--- config.mk ---
export PLATFORM = ihp-sg13g2
export DESIGN_NAME = serial_sub_ctrl
export DESIGN_NICKNAME = d
export VERILOG_FILES = /design/src/rtl/serial_sub_ctrl.sv
export SDC_FILE = /design/constraint.sdc
export NUM_CORES = 1
export LEC_CHECK = 0
export ABC_AREA = 0
export ABC_CLOCK_PERIOD_IN_PS = 1220
export BUFFER_PORTS_ARGS = -buffer_cell sg13g2_buf_2
export CAP_MARGIN = 20
export CORE_MARGIN = 20
export CORE_UTILIZATION = 25
export DETAILED_ROUTE_END_ITERATION = 10
export GPL_ROUTABILITY_DRIVEN = 1
export GPL_TIMING_DRIVEN = 0
export PLACE_DENSITY = 0.43
export SLEW_MARGIN = 40
export SYNTH_ARGS = -nofsm -noshare
export SYNTH_HDL_FRONTEND = slang
export SYNTH_HIERARCHICAL = 1
export SYNTH_SLANG_ARGS = --single-unit
--- constraint.sdc ---
create_clock -name clk -period 1.22 [get_ports clk]
set_input_delay 0.061 -clock clk [delete_from_list [all_inputs] [get_ports clk]]
set_output_delay 0.061 -clock clk [all_outputs]
set_load 0.02 [all_outputs]
--- src/rtl/serial_sub_ctrl.sv ---
// serial_sub_ctrl: bit-serial WIDTH-bit subtractor controller.
// Feeds the 1-bit full-subtractor cell sub1 one operand bit per clock, LSB
// first, then publishes the difference, borrow-out and status flags together
// with a one-cycle done pulse.
// Optional feature macro: SERIAL_SUB_CMP_EN adds registered eq/lt_u/lt_s.

// 1-bit full subtractor: d = x - y - bi, bo = borrow out.
module sub1 (
    input  logic x,
    input  logic y,
    input  logic bi,
    output logic d,
    output logic bo
);
    // Pure combinational difference and borrow.
    always_comb begin
        d  = x ^ y ^ bi;
        bo = (~x & (y | bi)) | (y & bi);
    end
endmodule

module serial_sub_ctrl #(
    parameter int WIDTH = 8
) (
    input  logic             clk,
    input  logic             rst_n,
    input  logic             start,
    input  logic [WIDTH-1:0] a,
    input  logic [WIDTH-1:0] b,
    input  logic             bin,
    output logic             busy,
    output logic             done,
    output logic [WIDTH-1:0] diff,
    output logic             bout,
    output logic             zero,
    output logic             neg,
`ifdef SERIAL_SUB_CMP_EN
    output logic             eq,
    output logic             lt_u,
    output logic             lt_s,
`endif
    output logic             ovf
);
    localparam int CW = (WIDTH > 2) ? $clog2(WIDTH) : 1;
    localparam logic [CW-1:0] LAST = CW'(WIDTH - 1);

    typedef enum logic [1:0] {IDLE, RUN, DONE} state_t;

    state_t           state;
    logic [WIDTH-1:0] a_sh;
    logic [WIDTH-1:0] b_sh;
    logic [WIDTH-1:0] diff_sh;
    logic             brw;
    logic [CW-1:0]    cnt;
`ifdef SERIAL_SUB_CMP_EN
    logic             bin_cap;
`endif

    logic             cell_d;
    logic             cell_b;
    logic [WIDTH-1:0] diff_nxt;

    sub1 u_cell (
        .x  (a_sh[0]),
        .y  (b_sh[0]),
        .bi (brw),
        .d  (cell_d),
        .bo (cell_b)
    );

    // Result register after this cycle's shift: new diff bit enters at the MSB.
    always_comb begin
        diff_nxt = {cell_d, diff_sh[WIDTH-1:1]};
    end

    // Control FSM with datapath shift registers and registered result outputs.
    always_ff @(posedge clk or negedge rst_n) begin
        if (!rst_n) begin
            state   <= IDLE;
            a_sh    <= '0;
            b_sh    <= '0;
            diff_sh <= '0;
            brw     <= 1'b0;
            cnt     <= '0;
            busy    <= 1'b0;
            done    <= 1'b0;
            diff    <= '0;
            bout    <= 1'b0;
            zero    <= 1'b0;
            neg     <= 1'b0;
            ovf     <= 1'b0;
`ifdef SERIAL_SUB_CMP_EN
            bin_cap <= 1'b0;
            eq      <= 1'b0;
            lt_u    <= 1'b0;
            lt_s    <= 1'b0;
`endif
        end else begin
            case (state)
                IDLE: begin
                    if (start) begin
                        a_sh  <= a;
                        b_sh  <= b;
                        brw   <= bin;
                        cnt   <= '0;
                        busy  <= 1'b1;
                        state <= RUN;
`ifdef SERIAL_SUB_CMP_EN
                        bin_cap <= bin;
`endif
                    end
                end
                RUN: begin
                    a_sh    <= a_sh >> 1;
                    b_sh    <= b_sh >> 1;
                    diff_sh <= diff_nxt;
                    brw     <= cell_b;
                    if (cnt == LAST) begin
                        // Last bit: brw is the borrow into the MSB, so signed
                        // overflow is the carry-in/carry-out disagreement.
                        state <= DONE;
                        done  <= 1'b1;
                        diff  <= diff_nxt;
                        bout  <= cell_b;
                        zero  <= (diff_nxt == '0);
                        neg   <= cell_d;
                        ovf   <= brw ^ cell_b;
`ifdef SERIAL_SUB_CMP_EN
                        eq    <= (diff_nxt == '0) && !bin_cap;
                        lt_u  <= cell_b && !bin_cap;
                        lt_s  <= cell_d ^ (brw ^ cell_b);
`endif
                    end else begin
                        cnt <= cnt + 1'b1;
                    end
                end
                DONE: begin
                    state <= IDLE;
                    done  <= 1'b0;
                    busy  <= 1'b0;
                end
                default: begin
                    state <= IDLE;
                    done  <= 1'b0;
                    busy  <= 1'b0;
                end
            endcase
        end
    end
endmodule

# [After elaboration in Yosys (flattened, before gate mapping)]
# Index checks and enable logic that the tools add are counted.
[classes] reduce_logical=9 n_addsub=1 bitwise=10 shift=0 n_lt_le_gt_ge=0 div_mod_pow=0 n_eq_ne=5 muxes=16 n_mul=0
[op_table] operator="8-bit case mux with 2 select lines" n=2
[op_table] operator="8-bit 2-to-1 mux" n=2
[op_table] operator="2-bit AND reduction" n=5
[op_table] operator="8-bit logical NOT" n=1
[op_table] operator="3-bit 2-to-1 mux" n=2
[op_table] operator="2-bit != test (second input constant)" n=3
[op_table] operator="1-bit case mux with 2 select lines" n=3
[op_table] operator="3-bit case mux with 2 select lines" n=1
[op_table] operator="2-bit 2-to-1 mux" n=2
[op_table] operator="2-bit case mux with 2 select lines" n=1
[op_table] operator="3-bit by 1-bit adder with 3-bit output (second input constant)" n=1
[op_table] operator="3-bit equality test (second input constant)" n=1
[op_table] operator="1-bit 2-to-1 mux" n=3
[op_table] operator="1-bit inverter" n=3
[op_table] operator="3-bit AND reduction" n=1
[op_table] operator="1-bit XOR" n=3
[op_table] operator="1-bit AND" n=2
[op_table] operator="2-bit by 1-bit equality test with 1-bit output (second input constant)" n=1
[op_table] operator="2-bit logical NOT" n=1
[op_table] operator="1-bit OR" n=2
[op_table] operator="2-bit nonzero test" n=1
[word_totals] latchBits=0 register_bits=44 in_bits=20 ramBits=0 mem_bits_ro=0 memories=0 out_inout_bits=14

# [Logic depth before layout (Yosys ltp)]
# Gate-level depths: netlist of run 1.
[depth] word_depth=4 mapped_depth=6 ltp_nobuf=5

# [Hierarchy]
# The synthesis of run 1 kept the hierarchy.
[modules_own_cells] mod="serial_sub_ctrl" seq_area_each_um2=2057.5 area_per_inst_um2=3363.9 cells_each=132 n_inst=1
[modules_own_cells] mod="sub1" seq_area_each_um2=0.0 area_per_inst_um2=59.9 cells_each=5 n_inst=1

# [Worst setup path after synthesis of run 1]
# OpenSTA, ideal clock, no wires.
[synth_path] path_type="register to register" from="reg state[1]" to="reg brw" t_required_ns=1.098 period_less_slack_ns=0.940 arrival_time_ns=0.818 stages_incl_launch_ff=6 setup_slack_ns=0.280 setup_ns=0.122 cell_sequence="dfrbpq_1 nand2b_1 buf_4 buf_4 mux2_1 mux2_1"
[synth_between] elab_chain_cells=3 elab_cells_between_ends=6 classes_between="eq/ne (2); mux (1); reduce/logical (3)"
[synth_rtl] element="from (decl)" line_no="49" rtl="state_t state;"
[synth_rtl] element="from (signal assigned)" line_no="79" rtl="state <= IDLE;"
[synth_rtl] element="from (signal assigned)" line_no="107" rtl="state <= RUN;"
[synth_rtl] element="from (signal assigned)" line_no="121" rtl="state <= DONE;"
[synth_rtl] element="2-bit by 1-bit equality test with 1-bit output / 2-bit logical NOT (equally long branches)" line_no="99" rtl="case (state)"
[synth_rtl] element="2-bit nonzero test (no line) / 2-bit != test (equally long branches)"
[synth_rtl] element="2-bit AND reduction (no line)"
[synth_rtl] element="to (signal assigned)" line_no="104" rtl="brw <= bin;"
[synth_rtl] element="to (signal assigned)" line_no="117" rtl="brw <= cell_b;"
[synth_rtl] element="to (decl)" line_no="53" rtl="logic brw;"
# Several ways; a longest one is shown, not always the timed one.
# A chain may end at the register's enable or synchronous reset.

# [Worst setup path after layout of run 1]
[layout_path] from="reg state[0]" to="reg a_sh[5]"
[layout_between] elab_chain_cells=3 elab_cells_between_ends=6 classes_between="eq/ne (2); mux (1); reduce/logical (3)"
[layout_rtl] element="2-bit by 1-bit equality test with 1-bit output / 2-bit logical NOT (equally long branches)" line_no="99"
[layout_rtl] element="2-bit nonzero test (no line) / 2-bit != test (equally long branches)"
[layout_rtl] element="2-bit AND reduction (no line)"
[layout_rtl] element="to (signal assigned)" line_no="114" rtl="a_sh <= a_sh >> 1;"
[layout_rtl] element="to (decl)" line_no="50" rtl="logic [WIDTH-1:0] a_sh;"
# Several ways; a longest one is shown, not always the timed one.

==> impl_metrics.csv, run 1 <==
group,metric,value,unit
setup_path,crit-reg2reg-capture,"a_sh[5]$_DFFE_PN0P_",
setup_path,r2r_start,"state[0]$_DFFE_PN0P_",
final_layout,drive_above_1_share,29.70,%
yosys,synth_warnings,4,
floorplanning,num_rows,30,
sta,worst_clock_skew,0.005466,ns
clocking,h-tree-depth,3,
global_route,grt_max_degree,9,
min_path,holdPathStages,4,
sta,min_period_over_period,94.08,%
setup_path,cp_num_buf_inv,6,
floorplanning,fp.dieArea,0.02466,sq mm
placed_design,gp_congestion,0.4956,
clocking,cts_made_buffers,9,
yosys,synth.top_cell.area_share,60.10,%
global_route,grt_overflow_total,0,
final_layout,final_nets,218,
global_route,antenna_found_initial,0,
clocking,clk_pin_slew,0.05,ns
routing,drc,0,
routing,first_pass_iters,4,
sta,fin_crit,1.148,ns
setup_path,critical_path.max_fanout,8,
power_and_ir_drop,p_leak,0.5937,uW
sta,drv_fanout,0,
yosys,synth_seq_area_share,60.10,%
yosys,synth.area.top_cells,"dfrbpq_1, mux2_1, mux2_2",
setup_path,critPathArrivalTime,1.27,ns
clocking,cts-hold-fix-buffers,0,
power_and_ir_drop,fin_total_pwr,5815,uW
global_route,track_usage,3.597,%
global_route,grt_first_pass_wirelength,9244,microns
setup_path,reg2reg_slack,0.07,ns
sta,setup_violations,0,
sta,slew_headroom,90.77,%
clocking,cts.sinks,42,
routing,first_iter_violations,55,
yosys,netlist_instances,137,
yosys,ys_seq_elements,42,
setup_path,crit_chain,"buf_8 -> buf_4 -> o21ai_1 -> buf_2 -> buf_4 -> buf_4 -> buf_8 -> mux2_1",
sta,slew_viol_final,0,
setup_path,crit_type,"reg -> reg",
setup_path,end_kind,"register",
clocking,worstSkewPairLatency,0.23,ns
floorplanning,core,0.01323,sq mm
routing,wl,6002,microns
status,status,"finished clean",
routing,route.vias.total,1184,
sta,finalWorstSetupSlack,0.07217,ns
yosys,syn_avg_cell_area,24.99,sq um
sta,fmax,871.2,MHz
placed_design,dp_worst_setup_slack,-0.4158,ns
routing,ant_nets,0,
routing,vias_per_cell,5.861,
floorplanning,ios,34,
final_layout,area_growth,19.50,%
sta,grt_setup_unrepaired,"false",
floorplanning,die_width,157.0,microns
setup_path,r2r_cells,8,
setup_path,cp-start-kind,"register",
min_path,hold_start,"b[7]",
final_layout,num_antenna_cells,0,
clocking,cts_buffer_depth,2,
min_path,whs_endpoint,"b_sh[7]$_DFFE_PN0P_",
setup_path,crit_path_top_delay_cell,"dfrbpq_1",
power_and_ir_drop,power.density,1421,mW/mm^2
sta,hold_viol_final,0,
clocking,cts_tree,"done",
yosys,synth_fp_nets,157,
sta,tightest_slew,0.2315,ns
setup_path,cp.required,1.34,ns
final_layout,mostFrequentLayoutCell,"mux2_1",
yosys,synth_top_area_cell,"dfrbpq_1",
placed_design,io_buffers,33,
routing,wl_per_cell,29.71,microns
power_and_ir_drop,worst_ir_drop_vdd,7818,uV
yosys,synth_cell_types,24,
setup_path,worst_path_most_repeated_cell,"buf_4",
final_layout,layout_common_cells,"mux2_1, dfrbpq_1, buf_2, buf_4, buf_1",
job,max_cap_violations,0,
floorplanning,die_h,157.0,microns
yosys,syn-cell-area,0.003424,sq mm
floorplanning,start_util,25.88,%
setup_path,critical-path-max-stage-delay,0.19,ns
setup_path,critPathTopFamily,"buffers and inverters",
floorplanning,taps,0,
clocking,clock-root-buffer,"buf_4",
placed_design,dp_hpwl,4591,microns
min_path,hold_path.class,"in -> reg",
global_route,grt_pass1_vias,1363,
[Yosys cell counts]
library cell and n:
nor4_1 2, a22oi_1 1, o21ai_1 3, xor2_1 1, buf_8 2, buf_1 1, nand2b_1 4, nor2b_2 1
nand2_1 1, xnor2_1 2, dfrbpq_1 42, mux2_2 3, inv_1 6, nand3_1 2, and2_1 2, mux2_1 45
buf_4 3, nor2b_1 2, a21oi_1 5, a21o_1 4, nand4_1 1, buf_2 1, nor2_2 1, nor3_1 2
[worst max-delay path by stage]
stage                              start                   to  depth (start not counted)  slack, ns
finish              state[0]$_DFFE_PN0P_  a_sh[5]$_DFFE_PN0P_                          8       0.07
global placement    state[1]$_DFFE_PN0P_  a_sh[6]$_DFFE_PN0P_                          5       0.11
CTS                 state[0]$_DFFE_PN0P_  a_sh[2]$_DFFE_PN0P_                          9      0.001
detailed placement  state[0]$_DFFE_PN0P_  a_sh[2]$_DFFE_PN0P_                          9      -0.42
floorplan           state[1]$_DFFE_PN0P_      brw$_DFFE_PN0P_                          5       0.28
global route        state[0]$_DFFE_PN0P_  diff[3]$_DFFE_PN0P_                          7      0.004
[per-stage QoR]
step / instances / setup TNS [ns] / util [%] / hold slack (ns) / area (sq um)
3_5_place_dp: 183 / -5.487 / 28.86 / 0.2978 / 3818
3_3_place_gp: 170 / 0 / 28.15 / 0.2959 / 3723
2_1_floorplan: 137 / 0 / - / 0.1580 / 3424
6_report: 202 / 0 / 30.93 / 0.04988 / 4091
5_1_grt: 202 / 0 / 30.93 / 0.03470 / 4091
4_1_cts: 201 / 0 / 30.75 / 0.04445 / 4068
[cell type report]
type	instances	area (sq um)
plain buffers	7	116.1
clock buffers	9	130.6
clock inverters	6	32.66
fillers	875	9136
inverters	6	34.47
multi-input cells	82	1227
flip-flops and latches	42	2058
repair buffers	50	493.5
[power breakdown]
part / switching [uW] / internal (uW) / total (uW)
Sequential: 286 / 2800 / 3090
Combinational: 777 / 1340 / 2120
Clock: 321 / 286 / 607
Total: 1380 / 4430 / 5810
[state kept, by name, indices dropped and copies added (netlist names)]
name     count
busy         1
done         1
state        2
ovf          1
diff         8
cnt          3
bout         1
diff_sh      7
zero         1
brw          1
a_sh         8
b_sh         8
[cell families (layout without fill, tap and decap cells)]
kind of cell / Yosys count / after routing / synth area share, %
buffers and inverters: 13 / 78 / 4.081
flip-flops: 42 / 42 / 60.10
AO/OA/AOI/OAI: 13 / 13 / 3.921
AND/OR/NAND/NOR: 18 / 18 / 5.035
multiplexers: 48 / 48 / 25.60
XOR/XNOR: 3 / 3 / 1.272
[metal layers]
metal / GRT usage [%] / routed length, microns / share of wire, %
Metal4: 0.1321 / 123 / 2.0
Metal5: 0 / 0 / 0
Metal2: 8.604 / 3046 / 51
Metal3: 5.963 / 2832 / 47
[worst register-to-register path, stage delays in order (launching register included)]
cell	delay, ns
dfrbpq_1	0.19
buf_8	0.08
buf_4	0.09
o21ai_1	0.10
buf_2	0.10
buf_4	0.12
buf_4	0.12
buf_8	0.09
mux2_1	0.16
[timing repair]
action	in CTS	in global routing
pin swaps	3	0
hold endpoints to repair	0	0
setup endpoints to repair	27	14
resized for setup	14	3
setup buffers	3	1
Power figures use the tool's default switching activity.
==> run 2: changes to the inputs <==
- CORE_ASPECT_RATIO: default -> 1.75
- PLACE_DENSITY: 0.43 -> default
==> run 2 against run 1 <==
First-iteration DRC count decreased by 11%. Register-to-register slack hardly changed. Worst hold slack improved by 0.067 ns. Power up 5.4%. Design area increased by 1.6%. Clock power grew 52%. Clock skew is 0.0034 ns lower. Die area is 1.5% higher. Combinational power about the same. Largest cell class unchanged. Largest power group unchanged.
==> impl_metrics.csv, run 2 (same netlist as run 1, synthesis figures left out) <==
group,metric,value,unit
sta,fin_setup_tns,0,ns
sta,whs,0.1172,ns
global_route,grt_busiest_layer,"Metal2",
global_route,grt_overflow_total,0,
sta,setup_violations,0,
final_layout,mostFrequentLayoutCell,"mux2_1",
sta,hold_viol_final,0,
routing,wl_metal3,2760,microns
clocking,h-tree-depth,3,
global_route,track_usage,3.568,%
setup_path,crit_chain,"buf_8 -> buf_4 -> nand2b_1 -> buf_4 -> buf_8 -> buf_4 -> buf_8 -> mux2_1 -> mux2_1",
sta,grt_setup_unrepaired,"false",
routing,wl_metal2,3108,microns
final_layout,reg.largest.list,"a_sh: 8 flops, b_sh: 8 flops, diff: 8 flops",
placed_design,dp_hpwl,4479,microns
clocking,clk_pin_slew,0.03,ns
clocking,cts_tree,"done",
clocking,cts_buffer_depth,2,
final_layout,final_nets,216,
floorplanning,core,0.01328,sq mm
setup_path,critical_path.max_fanout,8,
setup_path,cp_num_buf_inv,6,
routing,route.vias.total,1185,
global_route,grt_first_pass_wirelength,9410,microns
final_layout,num_antenna_cells,0,
setup_path,cp.required,1.28,ns
setup_path,critical-path-max-stage-delay,0.18,ns
routing,dr_wl_metal4,32,microns
global_route,grtUsagemetal4,0,%
setup_path,end_kind,"register",
routing,drc,0,
sta,min_period_over_period,94.97,%
setup_path,crit_path_top_delay_cell,"dfrbpq_1",
status,status,"finished clean",
sta,drv_fanout,0,
global_route,use_metal2,8.866,%
power_and_ir_drop,power.density,1474,mW/mm^2
power_and_ir_drop,worst_ir_drop_vdd,17290,uV
clocking,cts-hold-fix-buffers,0,
global_route,grt_max_degree,9,
floorplanning,fp.dieArea,0.02503,sq mm
routing,ant_nets,0,
clocking,cts_made_buffers,9,
routing,first_iter_violations,49,
job,max_cap_violations,0,
final_layout,area_growth,21.46,%
setup_path,crit_path_start,"state[0]$_DFFE_PN0P_",
routing,vias_per_cell,5.925,
clocking,cts.sinks,42,
clocking,worstSkewPairLatency,0.17,ns
setup_path,crit_type,"reg -> reg",
clocking,clock-root-buffer,"buf_8",
placed_design,gp_congestion,0.5039,
sta,slew_viol_final,0,
sta,slew_headroom,90.82,%
routing,first_pass_iters,4,
floorplanning,num_rows,40,
setup_path,critPathTopFamily,"buffers and inverters",
global_route,grt_pass1_vias,1309,
sta,fin_crit,1.159,ns
final_layout,layout_common_cells,"mux2_1, dfrbpq_1, buf_2, buf_8, inv_1",
floorplanning,taps,0,
setup_path,cp-start-kind,"register",
global_route,use_metal3,5.691,%
sta,tightest_slew,0.2301,ns
min_path,hold_path.class,"in -> reg",
routing,wl_per_cell,29.51,microns
min_path,hold_start,"b[7]",
floorplanning,die_h,194.8,microns
global_route,antenna_found_initial,0,
routing,wl,5901,microns
power_and_ir_drop,p_leak,0.5967,uW
floorplanning,ios,34,
sta,fmax,863.1,MHz
floorplanning,start_util,25.78,%
setup_path,r2r_start,"state[0]$_DFFE_PN0P_",
final_layout,drive_above_1_share,30.00,%
setup_path,critPathArrivalTime,1.21,ns
sta,worst_clock_skew,0.002021,ns
floorplanning,die_width,128.5,microns
final_layout,fill_cells,872,
placed_design,io_buffers,33,
run 2: cell type report:
type                            count  area, sq um  share of cell area, %
Buffer                              7        107.1                  2.574
Clock buffer                        9        212.3                  5.105
Clock inverter                      6        32.66                 0.7853
Inverter                            6        34.47                 0.8290
Multi-Input combinational cell     82         1227                  29.49
Sequential cell                    42         2058                  49.48
Timing Repair Buffer               48        488.1                  11.74
run 2: final timing paths:
check	to	slack, ns	cells past startpoint
worst max-delay path	a_sh[6]$_DFFE_PN0P_	0.06	9
worst min-delay path	b_sh[7]$_DFFE_PN0P_	0.12	4
worst max register to register	a_sh[6]$_DFFE_PN0P_	0.06	9
worst min register to register	busy$_DFFE_PN0P_	0.29	2
max in group asynchronous	diff[7]$_DFFE_PN0P_	0.68	3
min in group asynchronous	diff[1]$_DFFE_PN0P_	0.23	2
run 2: layer usage:
layer   up-vias  share of wire, %
Metal1      644                 -
Metal2      537                53
Metal3        4                47
Metal4        0              0.54
Metal5        -                 0
run 2: stage by stage:
| stage | area [sq um] | setup slack (ns) | power (uW) | util (%) | instances |
|---|---|---|---|---|---|
| floorplan | 3424 | 0.2797 | 4546 | - | 137 |
| global placement | 3723 | 0.1477 | 4980 | 28.03 | 170 |
| detailed placement | 3818 | -0.3871 | 5087 | 28.74 | 183 |
| CTS | 4130 | 0.02479 | 6159 | 31.09 | 199 |
| global route | 4159 | 0.005399 | 6450 | 31.31 | 200 |
| finish | 4159 | 0.06142 | 6131 | 31.31 | 200 |
run 2: worst min-delay path, stage by stage:
cell	delay, ns
buf_2	0.06
inv_1	0.03
nor3_1	0.04
a21o_1	0.08
run 2: what timing repair did:
action	in CTS	in global routing
resized for setup	13	4
pin swaps	2	1
setup endpoints to repair	18	14
setup buffers	1	1
run 2: power by group:
group	internal [uW]	total, uW	switching, uW
Clock	556	922	365
Combinational	1340	2110	771
Sequential	2810	3100	294
==> run 3: changes to the inputs <==
- RECOVER_POWER: default -> 50
==> run 3 against run 2 <==
First-iteration DRC count shrank 8.2%. Register-to-register slack is essentially flat. Global-route usage is the same. Die area is the same. Power shrank 0.66%. Non-clock buffer count is the same. Largest power group unchanged.
==> impl_metrics.csv, run 3 (same netlist as run 1, synthesis figures left out) <==
group,metric,value,unit
status,status,"finished clean",
routing,wl_per_cell,29.33,microns
job,max_cap_violations,0,
power_and_ir_drop,clockPowerShare,15.2,%
setup_path,r2r_cells,9,
clocking,h-tree-depth,3,
placed_design,gp_congestion,0.5039,
clocking,worstSkewPairLatency,0.17,ns
final_layout,drive_above_1_share,23.00,%
clocking,cts_made_buffers,9,
setup_path,critical_path.max_fanout,8,
sta,fmax,863.5,MHz
sta,tightest_slew,0.2316,ns
final_layout,fin_util,31.12,%
placed_design,place_area,0.003818,sq mm
power_and_ir_drop,power_frac_seq,50.9,%
sta,slew_viol_final,0,
global_route,grt_pass1_vias,1309,
setup_path,crit_path_top_delay_cell,"dfrbpq_1",
min_path,holdPathStages,4,
final_layout,layout_common_cells,"mux2_1, dfrbpq_1, buf_1, buf_2, buf_8",
setup_path,critPathArrivalTime,1.21,ns
final_layout,stdcell_area,0.004133,sq mm
power_and_ir_drop,power.density,1474,mW/mm^2
setup_path,critPathTopFamily,"buffers and inverters",
floorplanning,die_h,194.8,microns
routing,route.vias.total,1177,
placed_design,io_buffers,33,
sta,grt_setup_unrepaired,"false",
floorplanning,die_width,128.5,microns
floorplanning,ios,34,
floorplanning,num_rows,40,
min_path,hold_path.class,"in -> reg",
routing,first_pass_iters,4,
sta,slew_headroom,90.76,%
sta,whs,0.1171,ns
final_layout,area_growth,20.72,%
power_and_ir_drop,fin_total_pwr,6091,uW
floorplanning,start_util,25.78,%
setup_path,crit_chain,"buf_8 -> buf_4 -> nand2b_1 -> buf_4 -> buf_8 -> buf_4 -> buf_8 -> mux2_1 -> mux2_1",
setup_path,worst-path-stages,9,
sta,worst_clock_skew,0.002126,ns
routing,first_iter_violations,45,
global_route,grtUsagemetal4,0,%
routing,dr_wl_metal4,7,microns
global_route,grt_first_pass_wirelength,9410,microns
placed_design,dp_hpwl,4479,microns
final_layout,num_antenna_cells,0,
setup_path,cp-start-kind,"register",
clocking,clk_pin_slew,0.03,ns
clocking,cts_buffer_depth,2,
routing,wl,5866,microns
power_and_ir_drop,p_leak,0.5976,uW
sta,setup_violations,0,
routing,wl_metal2,3118,microns
floorplanning,taps,0,
global_route,grt_max_degree,9,
routing,drc,0,
sta,fin_crit,1.158,ns
power_and_ir_drop,worst_ir_drop_vdd,17280,uV
clocking,cts.sinks,42,
routing,wl_metal3,2740,microns
power_and_ir_drop,switchingPower,1429,uW
sta,drv_fanout,0,
global_route,use_metal3,5.691,%
global_route,antenna_found_initial,0,
setup_path,end_kind,"register",
routing,ant_nets,0,
power_and_ir_drop,swShare,23.47,%
setup_path,cp.required,1.28,ns
routing,vias_per_cell,5.885,
power_and_ir_drop,comb_power_share,33.9,%
power_and_ir_drop,p_int,4661,uW
sta,min_period_over_period,94.92,%
global_route,grt_overflow_total,0,
final_layout,final_nets,216,
setup_path,cp_num_buf_inv,6,
floorplanning,fp.dieArea,0.02503,sq mm
clocking,cts-hold-fix-buffers,0,
global_route,track_usage,3.568,%
setup_path,crit_type,"reg -> reg",
global_route,use_metal2,8.866,%
final_layout,reg.largest.list,"a_sh: 8 flops, b_sh: 8 flops, diff: 8 flops",
final_layout,mostFrequentLayoutCell,"mux2_1",
global_route,grt_busiest_layer,"Metal2",
setup_path,critical-path-max-stage-delay,0.18,ns
clocking,clock-root-buffer,"buf_8",
clocking,cts_tree,"done",
sta,hold_viol_final,0,
floorplanning,core,0.01328,sq mm
[run 3: final timing paths]
kind,end,start,slack (ns)
max in group asynchronous,diff[7]$_DFFE_PN0P_,rst_n,0.65
worst max-delay path,a_sh[6]$_DFFE_PN0P_,state[0]$_DFFE_PN0P_,0.06
worst max register to register,a_sh[6]$_DFFE_PN0P_,state[0]$_DFFE_PN0P_,0.06
worst min register to register,busy$_DFFE_PN0P_,busy$_DFFE_PN0P_,0.29
worst min-delay path,b_sh[7]$_DFFE_PN0P_,b[7],0.12
min in group asynchronous,diff[1]$_DFFE_PN0P_,rst_n,0.26
[run 3: what timing repair did]
action / CTS / global route
endpoints found under the setup margin: 18 / 14
pin swaps: 2 / 1
resized for setup: 13 / 4
setup buffers: 1 / 1
[run 3: final cells by class]
cell class | instances | area [sq um]
plain buffers | 7 | 107.1
clock buffers | 9 | 212.3
clock inverters | 6 | 32.66
fillers | 873 | 9148
inverters | 6 | 34.47
multi-input cells | 82 | 1227
flip-flops and latches | 42 | 2058
repair buffers | 48 | 462.7
[run 3: through the flow]
stage	setup TNS (ns)	cells	worst slack (ns)
floorplan	0	137	0.2797
finish	0	200	0.06192
CTS	0	199	0.02479
global placement	0	170	0.1477
detailed placement	-5.044	183	-0.3871
global route	0	200	0.005399
[run 3: tightest hold or removal path: stages]
cell and delay (ns):
buf_2 0.06, inv_1 0.03, nor3_1 0.04, a21o_1 0.08
[run 3: metal layers]
layer / part of all wire (%) / up-vias
Metal1: - / 645
Metal4: 0.12 / 0
Metal3: 47 / 2
Metal2: 53 / 530
Metal5: 0 / -
[run 3: power groups by stage]
stage | Clock (uW) | Combinational [uW] | Sequential, uW
6_report | 924 | 2070 | 3100
3_3_place_gp | 0 | 1870 | 3110
2_1_floorplan | 0 | 1400 | 3150
5_1_grt | 1000 | 2230 | 3170
4_1_cts | 944 | 2100 | 3120
3_5_place_dp | 0 | 1960 | 3120
